## config.mk

```make
export PLATFORM = asap7
export DESIGN_NAME = sram_test_sequencer
export DESIGN_NICKNAME = d
export VERILOG_FILES = /design/src/rtl/sram_test_sequencer.sv
export SDC_FILE = /design/constraint.sdc
export NUM_CORES = 1
export LEC_CHECK = 0
export BUFFER_PORTS_ARGS = -buffer_cell BUFx4_ASAP7_75t_R
export CAP_MARGIN = 20
export CORE_UTILIZATION = 53
export CORNER = WC
export DETAILED_ROUTE_END_ITERATION = 8
export GPL_ROUTABILITY_DRIVEN = 0
export GPL_TIMING_DRIVEN = 0
export HOLD_SLACK_MARGIN = 10.0
export PLACE_DENSITY = 0.85
export SLEW_MARGIN = 20
export SYNTH_ARGS = -nofsm -noshare
export SYNTH_HDL_FRONTEND = slang
export SYNTH_SLANG_ARGS = --single-unit
```

## constraint.sdc

```tcl
# times in ps, capacitances in fF
create_clock -name clk -period 1310 [get_ports clk]
set_input_delay 196.5 -clock clk [delete_from_list [all_inputs] [get_ports clk]]
set_output_delay 196.5 -clock clk [all_outputs]
set_load 10 [all_outputs]
```

## src/rtl/sram_test_sequencer.sv

```systemverilog
// SRAM exerciser: writes a generated pattern over addresses 0..COUNT-1, then
// reads it back for display and optional comparison against the same pattern.
module sram_test_sequencer #(
  parameter int unsigned DATA_W = 16,
  parameter int unsigned ADDR_W = 11,
  parameter int unsigned COUNT  = 128
) (
  input  logic              clk,
  input  logic              rst,
  input  logic              start_write,
  input  logic              start_read,
  input  logic              verify_en,
  input  logic [1:0]        mode,
  input  logic [DATA_W-1:0] seed,
  output logic [ADDR_W-1:0] mem_addr,
  output logic [DATA_W-1:0] mem_wdata,
  output logic              mem_drive,
  output logic              mem_read,
  input  logic [DATA_W-1:0] mem_rdata,
  output logic [DATA_W-1:0] rd_data,
  output logic              rd_valid,
  output logic              busy,
  output logic              done,
  output logic [ADDR_W:0]   err_count,
  output logic [ADDR_W-1:0] first_err_addr,
  output logic              err_flag
);

  localparam logic [ADDR_W-1:0] LAST_ADDR = ADDR_W'(COUNT - 1);
  localparam logic [ADDR_W-1:0] ADDR_ONE  = ADDR_W'(1);
  localparam logic [ADDR_W:0]   ERR_ONE   = (ADDR_W + 1)'(1);

  typedef enum logic [2:0] {
    IDLE    = 3'd0,
    WR_DO   = 3'd1,
    WR_SET  = 3'd2,
    RD_ADDR = 3'd3,
    RD_CAP  = 3'd4,
    DONE    = 3'd5
  } state_t;

  state_t              state;
  logic [1:0]          mode_q;
  logic [DATA_W-1:0]   seed_q;
  logic                verify_q;

  // Pattern word for address index i, wrapping modulo 2^DATA_W.
  function automatic logic [DATA_W-1:0] pattern(input logic [1:0]        m,
                                                input logic [DATA_W-1:0] s,
                                                input logic [ADDR_W-1:0] i);
    logic [DATA_W-1:0] iw;
    iw = DATA_W'(i);
    case (m)
      2'd0:    return s - iw;
      2'd1:    return s + iw;
      2'd2:    return iw;
      default: return ~iw;
    endcase
  endfunction

  always_ff @(posedge clk) begin
    if (rst) begin
      state          <= IDLE;
      mode_q         <= '0;
      seed_q         <= '0;
      verify_q       <= 1'b0;
      mem_addr       <= '0;
      mem_wdata      <= '0;
      mem_drive      <= 1'b1;
      mem_read       <= 1'b1;
      rd_data        <= '0;
      rd_valid       <= 1'b0;
      busy           <= 1'b0;
      done           <= 1'b0;
      err_count      <= '0;
      first_err_addr <= '0;
      err_flag       <= 1'b0;
    end else begin
      rd_valid <= 1'b0;
      done     <= 1'b0;
      case (state)
        IDLE: begin
          // Read wins when both starts are present.
          if (start_read) begin
            mode_q         <= mode;
            seed_q         <= seed;
            verify_q       <= verify_en;
            mem_addr       <= '0;
            mem_drive      <= 1'b0;
            mem_read       <= 1'b1;
            busy           <= 1'b1;
            err_count      <= '0;
            first_err_addr <= '0;
            err_flag       <= 1'b0;
            state          <= RD_ADDR;
          end else if (start_write) begin
            mode_q    <= mode;
            seed_q    <= seed;
            verify_q  <= verify_en;
            mem_addr  <= '0;
            mem_wdata <= pattern(mode, seed, '0);
            mem_drive <= 1'b1;
            mem_read  <= 1'b0;
            busy      <= 1'b1;
            state     <= WR_DO;
          end
        end
        WR_DO: begin
          mem_read <= 1'b1;
          state    <= WR_SET;
        end
        WR_SET: begin
          if (mem_addr == LAST_ADDR) begin
            done  <= 1'b1;
            state <= DONE;
          end else begin
            mem_addr  <= mem_addr + ADDR_ONE;
            mem_wdata <= pattern(mode_q, seed_q, mem_addr + ADDR_ONE);
            mem_read  <= 1'b0;
            state     <= WR_DO;
          end
        end
        RD_ADDR: begin
          state <= RD_CAP;
        end
        RD_CAP: begin
          // SRAM data for the address presented in RD_ADDR is valid now.
          rd_data  <= mem_rdata;
          rd_valid <= 1'b1;
          if (verify_q && (mem_rdata != pattern(mode_q, seed_q, mem_addr))) begin
            err_count <= err_count + ERR_ONE;
            err_flag  <= 1'b1;
            if (err_count == '0) begin
              first_err_addr <= mem_addr;
            end
          end
          if (mem_addr == LAST_ADDR) begin
            mem_drive <= 1'b1;
            done      <= 1'b1;
            state     <= DONE;
          end else begin
            mem_addr <= mem_addr + ADDR_ONE;
            state    <= RD_ADDR;
          end
        end
        DONE: begin
          mem_drive <= 1'b1;
          mem_read  <= 1'b1;
          busy      <= 1'b0;
          state     <= IDLE;
        end
        default: begin
          state <= IDLE;
        end
      endcase
    end
  end

endmodule
```

; ---- Word level (Yosys, flattened, before mapping)
; Cells that the tools add are included.
[classes]
add_sub_neg = 6
n_eq_ne = 20
mux = 46
bitwise_logic = 3
reduce_logical = 24
[ops]
columns = cell, count
row1 = $mux 16, 7
row2 = $pmux 16 s3, 2
row3 = $mux 11, 6
row4 = $pmux 16 s2, 2
row5 = $pmux 11 s2, 2
row6 = $add 16x11->16, 2
row7 = $not 11->16, 2
row8 = $sub 16x11->16, 2
row9 = $mux 12, 2
row10 = $pmux 12 s2, 1
row11 = $ne 16x16->1, 1
row12 = $ne 2x2->1 const B, 8
row13 = $pmux 3 s5, 1
row14 = $mux 1, 13
row15 = $add 12x1->12 const B, 1
row16 = $logic_not 12->1, 1
row17 = $mux 3, 4
row18 = $reduce_and 3->1, 4
row19 = $add 11x1->11 const B, 1
row20 = $eq 11x7->1 const B, 1
row21 = $reduce_bool 2->1, 5
row22 = $reduce_and 4->1, 2
row23 = $reduce_or 2->1, 4
row24 = $eq 3x2->1 const B, 2
row25 = other kinds (14), 23
[totals]
register_bits = 94
in_bits = 39
word_cells = 114

; ---- Longest topological paths before layout
; Gate-level depths: netlist (run 1).
[logic_depth]
depth_word = 8
ltp_mapped = 24
mapped_depth_nobuf = 18

; ---- Worst setup path after synthesis (run 1)
; No wires, ideal clock.
[synth_path]
kind = register to register
start = register mode_q[1]
end = register mem_wdata[13]
setup_time_ps = 28.2
t_arrival_ps = 1209.6
required_time_ps = 1281.8
path_slack_ps = 72.2
path_stages_with_launch = 25
path_buffers = 7
cell_sequence = DFFHQNx1 > BUFx3 > BUFx2 > BUFx2 > BUFx2 > BUFx2 > BUFx2 > BUFx2 > AND3x1 > XNOR2x2 > FAx1 > FAx1 > FAx1 > INVx1 > FAx1 > MAJx2 > AOI221x1 > OA22x2 > MAJx2 > MAJx2 > OR4x1 > OA21x2 > XNOR2x2 > AND2x2 > OA21x2
[synth_between]
elab_chain_len = 4
elab_cells_between_ends = 6
cone_classes = eq/ne: 2 / mux: 3 / reduce/logical: 1
[synth_lines]
columns = element, line
row1 = "start, declared", 43  ; logic [1:0] mode_q;
row2 = "start signal, assigned", 85  ; mode_q <= mode;
row3 = "start signal, assigned", 97  ; mode_q <= mode;
row4 = "$eq 2x2->1, or another cell as far along", 53  ; case (m)
row5 = $pmux 16 s3 *, 53
row6 = $mux 16 *, 113  ; if (mem_addr == LAST_ADDR) begin
row7 = $pmux 16 s2 *, 81  ; case (state)
row8 = "end signal, assigned", 101  ; mem_wdata <= pattern(mode, seed, '0);
row9 = "end signal, assigned", 118  ; mem_wdata <= pattern(mode_q, seed_q, mem_addr + ADDR_ONE);
row10 = "end, declared", 16  ; output logic [DATA_W-1:0] mem_wdata,
; Every way passes the cells marked *; elsewhere a longest branch is shown, timed or not. The select of a mux whose other input is x is not followed.
; A chain may end at the register's enable or synchronous reset.

; ---- Final worst setup path (run 1)
[layout_path]
start = register mode_q[1]
end = register first_err_addr[7]
[layout_between]
elab_chain_len = 8
elab_cells_between_ends = 10
cone_classes = eq/ne: 4 / mux: 3 / reduce/logical: 3
[layout_lines]
columns = element, line
row1 = "$eq 2x2->1, or another cell as far along", 53
row2 = $pmux 16 s3 *, 53
row3 = $mux 16 *, 81
row4 = $mux 16 *, 62  ; if (rst) begin
row5 = $ne 16x16->1 *, 130  ; if (verify_q && (mem_rdata != pattern(mode_q, seed_q, mem_addr))) begin
row6 = $logic_and 1x1->1 *, 130
row7 = $ne 2x2->1 (no source line) *, --
row8 = $reduce_and 4->1 (no source line) *, --
row9 = "end signal, assigned", 134  ; first_err_addr <= mem_addr;
row10 = "end, declared", 25  ; output logic [ADDR_W-1:0] first_err_addr,
; Marks and branches as above.

==> flow_summary.json, run 1 <==
{
  "avgViaCountPerCell": 7.93,
  "multiInputGateArea_sq_um": 84.3,
  "yosysTopAreaCellShare": 0.217,
  "seq_area_frac_synth": 0.217,
  "first_pass_iters": 4,
  "cts_buffers": 9,
  "vdd_drop_max_uv": 890,
  "status": "completed",
  "cts_buffer_depth": 2,
  "areaGrowthSynthToFinish_pct": 13.4,
  "die_w_microns": 17.4,
  "clock_skew_ps": 7.87,
  "place_inst": 1285,
  "synth-seq-cells": 94,
  "max_cap_viol_count": 0,
  "internal_power_mw": 0.170,
  "required_ps": 1388,
  "grt_pass1_wl_microns": 4680,
  "critical_path_arrival_ps": 1355,
  "antenna_left": 0,
  "h-tree-depth": 3,
  "synth_cells": 1064,
  "fin_util": 0.616,
  "power.leakage_nw": 2000,
  "root_buffer": "BUFx4",
  "synth_top_cells_by_area": "DFFHQNx1 (22%), XNOR2x2 (10%), OA211x2 (6.1%)",
  "nNetsFinal": 1228,
  "synthArstFlopShare": 0,
  "core_area_sq_um": 233,
  "finalMaxSlewViolations": 0,
  "drc": 0,
  "power.density_nw_per_um2": 1920,
  "regArea_sq_um": 27.4,
  "ys.flop_type": "DFFHQNx1",
  "pwr-share-seq": 0.280,
  "grt-ovfl-total": 0,
  "finalCritPeriodShare": 0.975,
  "num_rows": 56,
  "ys_types": 50,
  "instances_no_fill": 1301,
  "power_frac_clock": 0.171,
  "critPathKind": "reg2reg",
  "ios": 111,
  "drtIter0Drc": 264,
  "die_h_microns": 17.4,
  "worstPathMaxFanout": 19,
  "setup_viol": 0,
  "start_util": 0.543,
  "routed_wirelength_microns": 3100,
  "port_buffers": 109,
  "hp-class": "reg2reg",
  "rsz0062_at_grt": "no",
  "cts_hold_buf": 0,
  "tightest_slew_ps": 138,
  "n_fill_cell": 1204,
  "slew_headroom": 0.568,
  "combPwrFrac": 0.549,
  "yosysTopAreaCell": "DFFHQNx1",
  "synth_area_per_cell_sq_um": 0.119,
  "syn_nets": 1108,
  "max_freq_ghz": 0.783,
  "switching_share": 0.375,
  "clock_latency_ps": 101,
  "cts_tree": "built",
  "post-route-min-period_ps": 1277,
  "dp_hpwl_microns": 2450,
  "grt_pass1_vias": 9084,
  "n_antenna_cell": 0,
  "vias": 10312,
  "syn_area_sq_um": 126,
  "cts_num_sinks": 94,
  "cp-start-kind": "register",
  "end_kind": "register",
  "clk_pin_slew_ps": 45,
  "yosys_warnings": 1,
  "final_layout_size_suffix_gt1_frac": 0.484,
  "grt_start_max_net_pins": 20,
  "hold_viol": 0,
  "wl_per_cell_microns": 2.39,
  "power.switching_mw": 0.103,
  "track_usage": 0.121,
  "die_area_sq_um": 304
}
-- cell usage after synthesis (all sizes together) (34+ instances only) --
| cell | number |
|---|---|
| XNOR2 | 85 |
| AND2 | 38 |
| DFFHQN | 94 |
| AO21 | 83 |
| OA211 | 66 |
| OA21 | 47 |
| OR3 | 66 |
| NAND2 | 49 |
| AND3 | 34 |
| BUF | 121 |
| OR2 | 43 |
| NOR2 | 35 |
| INV | 111 |
-- per-stage QoR --
stage                     worst slack, ps  power, mW  area (sq um)  setup TNS [ps]  hold slack (ps)
after global placement              -65.7      0.228           141           -1230             86.0
after global routing                 7.01      0.283           143               0             91.4
after detailed placement            -70.6      0.230           141           -1328             88.0
after floorplan                      72.2      0.208           126               0             82.5
final                                32.8      0.275           143               0             86.8
after CTS                            29.5      0.274           143               0             87.8
-- per-layer routing --
layer	share of wire	track usage	wire length [microns]	vias up
M2	0.35	0.281	1070	5473
M5	0.033	0.0306	101	2
M4	0.13	0.0277	410	103
M6	0.00097	0	3	0
M3	0.49	0.249	1520	852
M7	0	0	0	-
M1	-	-	-	3882
-- placed cells by master (no fill, tap or decap), drive strengths merged, types with 5 or more instances in the layout --
cell type / synthesis / routed
OAI21: 13 / 13
OR2: 43 / 43
AND5: 11 / 11
NAND2: 49 / 49
FA: 5 / 5
OR5: 6 / 6
AND4: 20 / 20
OR4: 15 / 15
AND2: 38 / 38
AO211: 6 / 6
INV: 111 / 112
XNOR2: 85 / 85
NOR3: 6 / 6
NAND3: 10 / 10
AOI211: 10 / 10
AO21: 83 / 83
BUF: 121 / 243
OA21: 47 / 47
MAJ: 10 / 10
AOI21: 7 / 7
OR3: 66 / 66
DFFHQN: 94 / 94
OAI22: 17 / 17
AO22: 9 / 9
AO32: 6 / 6
NOR2: 35 / 35
OA211: 66 / 66
XOR2: 17 / 17
AO221: 5 / 5
AND3: 34 / 34
-- sequential cells by signal (all words and copies together) (netlist names), 2 cells and up --
register and count:
rd_data 16, first_err_addr 11, err_count 12, mem_wdata 16, mem_addr 11, seed_q 16, mode_q 2, state 3
-- worst max-delay path, cell delays in order, from the launching register on --
cell,delay (ps)
DFFHQNx1,88
BUFx3,47
BUFx2,60
BUFx2,65
BUFx2,70
BUFx4f,69
BUFx3,60
AO21x1,38
XNOR2x2,58
FAx1,62
XNOR2x2,72
XNOR2x2,43
AO21x1,34
XNOR2x2,56
OR3x1,51
OR3x1,50
OR5x1,74
OR5x2,116
AO21x2,66
BUFx12f,38
OAI22x1,23
-- final timing paths --
path	from	endpoint	slack, ps	depth (start not counted)
max	mode_q[1]	first_err_addr[7]	33	20
min	mem_wdata[0]	mem_wdata[0]	87	1
max reg2reg	mode_q[1]	first_err_addr[7]	33	20
min reg2reg	mem_wdata[0]	mem_wdata[0]	87	1
-- what timing repair did --
action | CTS | global route
resized for setup | 2 | 1
endpoints found under the setup margin | 28 | 11
setup buffers | 1 | 0
-- cell type report --
cell class	count	share of cell area
Multi-Input combinational cell	738	0.588
Sequential cell	94	0.191
Tap cell	112	0.0228
Clock inverter	3	0.00529
Inverter	111	0.0344
Clock buffer	13	0.0122
Timing Repair Buffer	110	0.0782
Buffer	120	0.0675
-- logic make-up after synthesis --
logic type      after synthesis  share of synthesized area
xor+xnor                    102                      0.130
compound gates              288                      0.270
fa+ha+maj                    15                     0.0185
simple gates                333                      0.249
flops                        94                      0.217
buf+inv                     232                      0.116
-- power by group through the flow --
stage	registers [mW]	logic, mW	clock network, mW
5_1_grt	0.0773	0.156	0.0491
4_1_cts	0.0769	0.150	0.0469
3_5_place_dp	0.0800	0.150	0
6_report	0.0770	0.151	0.0471
2_1_floorplan	0.0794	0.128	0
3_3_place_gp	0.0799	0.148	0
Power figures use the tool's default switching activity.
==> run 2: changes to the inputs <==
--- a/config.mk
+++ b/config.mk
@@ -5,6 +5,8 @@
 export SDC_FILE = /design/constraint.sdc
 export NUM_CORES = 1
 export LEC_CHECK = 0
+export ABC_AREA = 1
+export ABC_CLOCK_PERIOD_IN_PS = 1310
 export BUFFER_PORTS_ARGS = -buffer_cell BUFx4_ASAP7_75t_R
 export CAP_MARGIN = 20
 export CORE_UTILIZATION = 53
==> run 2 against run 1 <==
Against the previous run:
- global-route usage down 1.2 points
- area after synthesis fell by 1.2%
- critical path depth up 3
- fmax grew 19%
- utilization fell by 0.22 points
- flip-flop and latch count did not move
- sequential share of layout area increased by 0.20 points
- worst hold slack improved by 12 ps
- clock skew grew 2.0 ps
- largest cell class unchanged
==> flow_summary.json, run 2 <==
{
  "yosysMostFrequentCell": "INVx1",
  "drc": 0,
  "hp-class": "reg2reg",
  "status": "completed",
  "rsz0062_at_grt": "no",
  "yosysTopAreaCellShare": 0.220,
  "n_antenna_cell": 0,
  "syn_nets": 1148,
  "post-place-ws_ps": 254,
  "power.density_nw_per_um2": 2080,
  "final_common_cell": "INVx1",
  "grt-ovfl-total": 0,
  "nNetsFinal": 1268,
  "drtIter0Drc": 124,
  "vdd_drop_max_uv": 1010,
  "first_pass_iters": 3,
  "path_buf_inv": 7,
  "max_cap_viol_count": 0,
  "synthTopCellsByCount": "INVx1 (166), NAND2x1 (131), OA21x2 (98)",
  "required_ps": 1390,
  "syn_area_sq_um": 125,
  "grt_pass1_wl_microns": 4260,
  "cts_tree": "built",
  "num_rows": 56,
  "postCtsSetupBuffers": 0,
  "synth_cells": 1104,
  "yosysTopAreaCell": "DFFHQNx1",
  "fin_setup_tns_ps": 0,
  "critPathKind": "reg2reg",
  "post-route-min-period_ps": 1074,
  "cp_cell_sequence": "BUFx3, INVx4, NOR2x2, BUFx3, BUFx2, BUFx2, NOR2x1, AO21x1, FAx1, FAx1, FAx1, INVx1, FAx1, AND2x2, OAI21x1, OR3x1, INVx1, NAND2x1, NAND2x1, AOI21x1, XOR2x2, OAI21x1, AOI21x1",
  "die_w_microns": 17.3,
  "switching_share": 0.434,
  "die_area_sq_um": 301,
  "yosys_warnings": 1,
  "slew_headroom": 0.481,
  "power.leakage_nw": 1930,
  "worstPathMaxFanout": 10,
  "place_inst": 1325,
  "mostFrequentLayoutCells": "INVx1 (166), NAND2x1 (131), BUFx4 (118), OA21x2 (98), DFFHQNx1 (94)",
  "ys_types": 40,
  "total_power_mw": 0.295,
  "fin_util": 0.614,
  "internal_power_mw": 0.165,
  "power_frac_clock": 0.162,
  "synth-seq-cells": 94,
  "crit_top_cell": "FAx1",
  "core_area_sq_um": 231,
  "grt_start_max_net_pins": 18,
  "root_buffer": "BUFx4",
  "pwr-share-seq": 0.269,
  "fin_ws_ps": 236,
  "clock_skew_ps": 9.86,
  "cp-start-kind": "register",
  "power.switching_mw": 0.128,
  "critical_path_arrival_ps": 1154,
  "ios": 111,
  "h-tree-depth": 3,
  "instances_no_fill": 1341,
  "post_cts_resized": 0,
  "start_util": 0.540,
  "hold_viol": 0,
  "synth_area_per_cell_sq_um": 0.113,
  "cts_buffers": 9,
  "combPwrFrac": 0.570,
  "die_h_microns": 17.3,
  "finalCritPeriodShare": 0.820,
  "grt_pass1_vias": 8743,
  "cts_num_sinks": 94,
  "tightest_slew_ps": 166,
  "areaGrowthSynthToFinish_pct": 13.6,
  "synthArstFlopShare": 0,
  "cts_hold_buf": 0,
  "synth_top_cells_by_area": "DFFHQNx1 (22%), NAND2x1 (9.2%), AOI21x1 (8.6%)",
  "track_usage": 0.110,
  "port_buffers": 109,
  "slowest_delay_ps": 88,
  "final_layout_size_suffix_gt1_frac": 0.356,
  "ys.flop_type": "DFFHQNx1",
  "finalMaxSlewViolations": 0,
  "max_freq_ghz": 0.931,
  "cts_buffer_depth": 2,
  "setup_viol": 0,
  "dp_hpwl_microns": 2220,
  "avgViaCountPerCell": 7.04,
  "cpMaxStageDelayCell": "DFFHQNx1",
  "antenna_left": 0,
  "vias": 9445,
  "reg_top3": "mem_wdata: 16 flops, rd_data: 16 flops, seed_q: 16 flops",
  "wl_per_cell_microns": 2.02,
  "clk_pin_slew_ps": 48,
  "seq_area_frac_synth": 0.220,
  "end_kind": "register",
  "routed_wirelength_microns": 2710,
  "critical-path-top-delay-family": "buffers and inverters",
  "clock_latency_ps": 102
}
==> run 2: cell count changes in the layout (fill, tap and decap cells not counted), moves of 25 or more <==
cell,change
NOR2x1,+58
INVx1,+58
OAI21x1,+62
OR2x2,-35
AND3x1,-26
OA21x2,+51
XNOR2x2,-73
BUFx2,-66
OR3x1,-60
OA211x2,-60
XOR2x2,+25
NAND2x1,+82
AOI21x1,+85
NAND2x2,+25
==> run 2: worst min-delay path, cell delays in order (launching register included) <==
cell and delay (ps):
DFFHQNx1 83, AO21x1 32, AOI21x1 12
==> run 2: logic make-up (layout without fill, tap and decap cells) <==
kind of cell / after synthesis / in the layout / synth area share
compound gates: 359 / 359 / 0.313
xor+xnor: 50 / 50 / 0.0645
fa+ha+maj: 6 / 6 / 0.00923
buf+inv: 233 / 358 / 0.103
flops: 94 / 94 / 0.220
simple gates: 362 / 362 / 0.291
==> run 2: path summary, 6_finish.rpt <==
check	startpoint	end	cells past startpoint	slack, ps
setup / recovery	mode_q[1]	mem_wdata[13]	23	236
hold reg to reg	mem_wdata[13]	mem_wdata[13]	2	98
hold / removal	mem_wdata[13]	mem_wdata[13]	2	98
setup reg to reg	mode_q[1]	mem_wdata[13]	23	236
==> run 2: per-stage QoR <==
stage               cell area (sq um)  hold slack [ps]
floorplan                         125             95.1
global placement                  139             97.5
detailed placement                139             98.6
CTS                               142             99.0
global route                      142              101
finish                            142             98.3
==> run 2: power by group through the flow <==
stage | clock (mW) | combinational (mW) | sequential (mW)
2_1_floorplan | 0 | 0.145 | 0.0814
3_3_place_gp | 0 | 0.166 | 0.0821
3_5_place_dp | 0 | 0.167 | 0.0823
4_1_cts | 0.0481 | 0.168 | 0.0793
5_1_grt | 0.0502 | 0.175 | 0.0796
6_report | 0.0477 | 0.168 | 0.0794
==> run 2: final cells by class <==
| class | instances | area [sq um] |
|---|---|---|
| clock inverters | 4 | 0.933 |
| repair buffers | 109 | 11.1 |
| clock buffers | 12 | 1.68 |
| inverters | 183 | 8.35 |
| flip-flops and latches | 94 | 27.4 |
| multi-input cells | 777 | 84.5 |
| plain buffers | 50 | 4.51 |
| well taps | 112 | 3.27 |
| fillers | 1209 | 89.3 |
==> run 2: layer usage <==
| metal | GRT usage | up-vias | wire length, microns |
|---|---|---|---|
| M1 | - | 3760 | - |
| M2 | 0.255 | 5051 | 1030 |
| M3 | 0.226 | 566 | 1330 |
| M4 | 0.0284 | 66 | 292 |
| M5 | 0.0230 | 2 | 57 |
| M6 | 0 | 0 | 0 |
| M7 | 0 | - | 0 |
==> run 3: changes to the inputs <==
--- a/config.mk
+++ b/config.mk
@@ -6,7 +6,7 @@
 export NUM_CORES = 1
 export LEC_CHECK = 0
 export ABC_AREA = 1
-export ABC_CLOCK_PERIOD_IN_PS = 1310
+export ABC_CLOCK_PERIOD_IN_PS = 1000
 export BUFFER_PORTS_ARGS = -buffer_cell BUFx4_ASAP7_75t_R
 export CAP_MARGIN = 20
 export CORE_UTILIZATION = 53
==> constraint.sdc (replaced) <==
# times in ps, capacitances in fF
create_clock -name clk -period 1000 [get_ports clk]
set_input_delay 150 -clock clk [delete_from_list [all_inputs] [get_ports clk]]
set_output_delay 150 -clock clk [all_outputs]
set_load 10 [all_outputs]
==> run 3 against run 2 <==
Against the previous run:
- via count about the same
- sequential power increased by 31%
- clock skew is essentially flat
- critical endpoint unchanged
- cell area rose by 0.14%
- largest power group unchanged
- global-route usage barely moved
- worst hold slack worse by 7.5 ps
- non-clock buffer count grew 1
- largest cell class unchanged
- utilization rose by 0.088 points
- cell count about the same
- register-to-register slack got worse by 200 ps
==> flow_summary.json, run 3 (synthesis results as in run 2) <==
{
  "status": "completed",
  "cts_num_sinks": 94,
  "nNetsFinal": 1269,
  "fin_util": 0.614,
  "worstPathMaxFanout": 19,
  "cpMaxStageDelayCell": "DFFHQNx1",
  "die_area_sq_um": 301,
  "cp_cell_sequence": "BUFx3, INVx4, NOR2x2, BUFx6f, BUFx6f, NOR2x1, AO21x1, FAx1, FAx1, FAx1, INVx1, FAx1, AND2x2, OAI21x1, OR3x1, INVx1, NAND2x1, NAND2x1, AOI21x1, XOR2x2, OAI21x1, AOI21x1",
  "hp-class": "in2reg",
  "clk_pin_slew_ps": 48,
  "wl_m2_microns": 1030,
  "critical-path-top-delay-family": "buffers and inverters",
  "hold_viol": 0,
  "rsz0062_at_grt": "no",
  "drtIter0Drc": 163,
  "port_buffers": 109,
  "final_common_cell": "INVx1",
  "vdd_drop_max_uv": 1330,
  "clock_skew_ps": 9.86,
  "power.density_nw_per_um2": 2720,
  "crit_top_cell": "FAx1",
  "die_w_microns": 17.3,
  "post-place-ws_ps": -56.1,
  "reg_top3": "mem_wdata: 16 flops, rd_data: 16 flops, seed_q: 16 flops",
  "grt_pass1_vias": 8740,
  "fin_setup_tns_ps": 0,
  "grt_start_max_net_pins": 20,
  "n_antenna_cell": 0,
  "cp-start-kind": "register",
  "max_cap_viol_count": 0,
  "final_layout_size_suffix_gt1_frac": 0.356,
  "root_buffer": "BUFx4",
  "cts_hold_buf": 0,
  "core_area_sq_um": 231,
  "areaGrowthSynthToFinish_pct": 13.8,
  "instances_no_fill": 1342,
  "tightest_slew_ps": 166,
  "wl_per_cell_microns": 2.02,
  "antenna_left": 0,
  "mostFrequentLayoutCells": "INVx1 (166), NAND2x1 (131), BUFx4 (118), OA21x2 (98), DFFHQNx1 (94)",
  "fin_ws_ps": 40.3,
  "post-route-min-period_ps": 960,
  "drc": 0,
  "setup_viol": 0,
  "place_inst": 1325,
  "cts_tree": "built",
  "track_usage": 0.110,
  "grt-ovfl-total": 0,
  "total_power_mw": 0.387,
  "h-tree-depth": 3,
  "slew_headroom": 0.480,
  "finalCritPeriodShare": 0.960,
  "dp_hpwl_microns": 2220,
  "cts_buffers": 9,
  "critPathKind": "reg2reg",
  "routed_wirelength_microns": 2710,
  "slowest_delay_ps": 88,
  "avgViaCountPerCell": 7.04,
  "cts_buffer_depth": 2,
  "clock_latency_ps": 102,
  "required_ps": 1080,
  "max_freq_ghz": 1.04,
  "path_buf_inv": 6,
  "ios": 111,
  "dr_wl_m3_microns": 1330,
  "power.leakage_nw": 1940,
  "final_cell_area_sq_um": 142,
  "grt_pass1_wl_microns": 4250,
  "finalMaxSlewViolations": 0,
  "dpl_cell_area_sq_um": 139,
  "hold_ws_ps": 90.9,
  "num_rows": 56,
  "end_kind": "register",
  "critical_path_arrival_ps": 1040,
  "vias": 9448,
  "die_h_microns": 17.3,
  "first_pass_iters": 4,
  "start_util": 0.540,
  "wl_m4_microns": 304
}
-- run 3: path summary, 6_finish.rpt --
check | depth (start not counted) | endpoint | slack (ps) | startpoint
min reg2reg | 2 | mem_wdata[13] | 98 | mem_wdata[13]
max reg2reg | 22 | mem_wdata[13] | 40 | mode_q[1]
max | 22 | mem_wdata[13] | 40 | mode_q[1]
min | 2 | verify_q | 91 | verify_en
-- run 3: final cells by class --
cell class                 count  area (sq um)
inverter                     183          8.35
sequential                    94          27.4
clock inverter                 4         0.933
clock buffer                  12          1.68
tap                          112          3.27
timing repair buffer         111          11.3
fill                        1213          89.1
multi-input combinational    777          84.5
buffer                        49          4.56
-- run 3: per-layer routing --
layer	global-route usage	share of wire	vias up
M2	0.255	0.38	5056
M3	0.226	0.49	565
M4	0.0284	0.11	63
M6	0	0	0
M7	0	0	-
M5	0.0226	0.020	2
M1	-	-	3762
-- run 3: worst reg2reg max path: stages (launching register included) --
cell and delay (ps):
DFFHQNx1 88, BUFx3 50, INVx4 32, NOR2x2 48, BUFx6f 54, BUFx6f 50
NOR2x1 25, AO21x1 42, FAx1 49, FAx1 55, FAx1 59, INVx1 35
FAx1 47, AND2x2 43, OAI21x1 20, OR3x1 56, INVx1 21, NAND2x1 22
NAND2x1 33, AOI21x1 20, XOR2x2 52, OAI21x1 18, AOI21x1 22
-- run 3: power by group --
group / leakage (nW) / internal [mW] / total (mW) / switching, mW
logic: 1650 / 0.0908 / 0.220 / 0.128
clock network: 39.9 / 0.0281 / 0.0626 / 0.0344
registers: 249 / 0.0978 / 0.104 / 0.00585
-- run 3: repair_timing --
item                       in CTS  in global routing
gates cloned                    0                  0
pin swaps                       0                  1
setup endpoints to repair       7                 25
resized for setup               1                  4
setup buffers                   0                  2
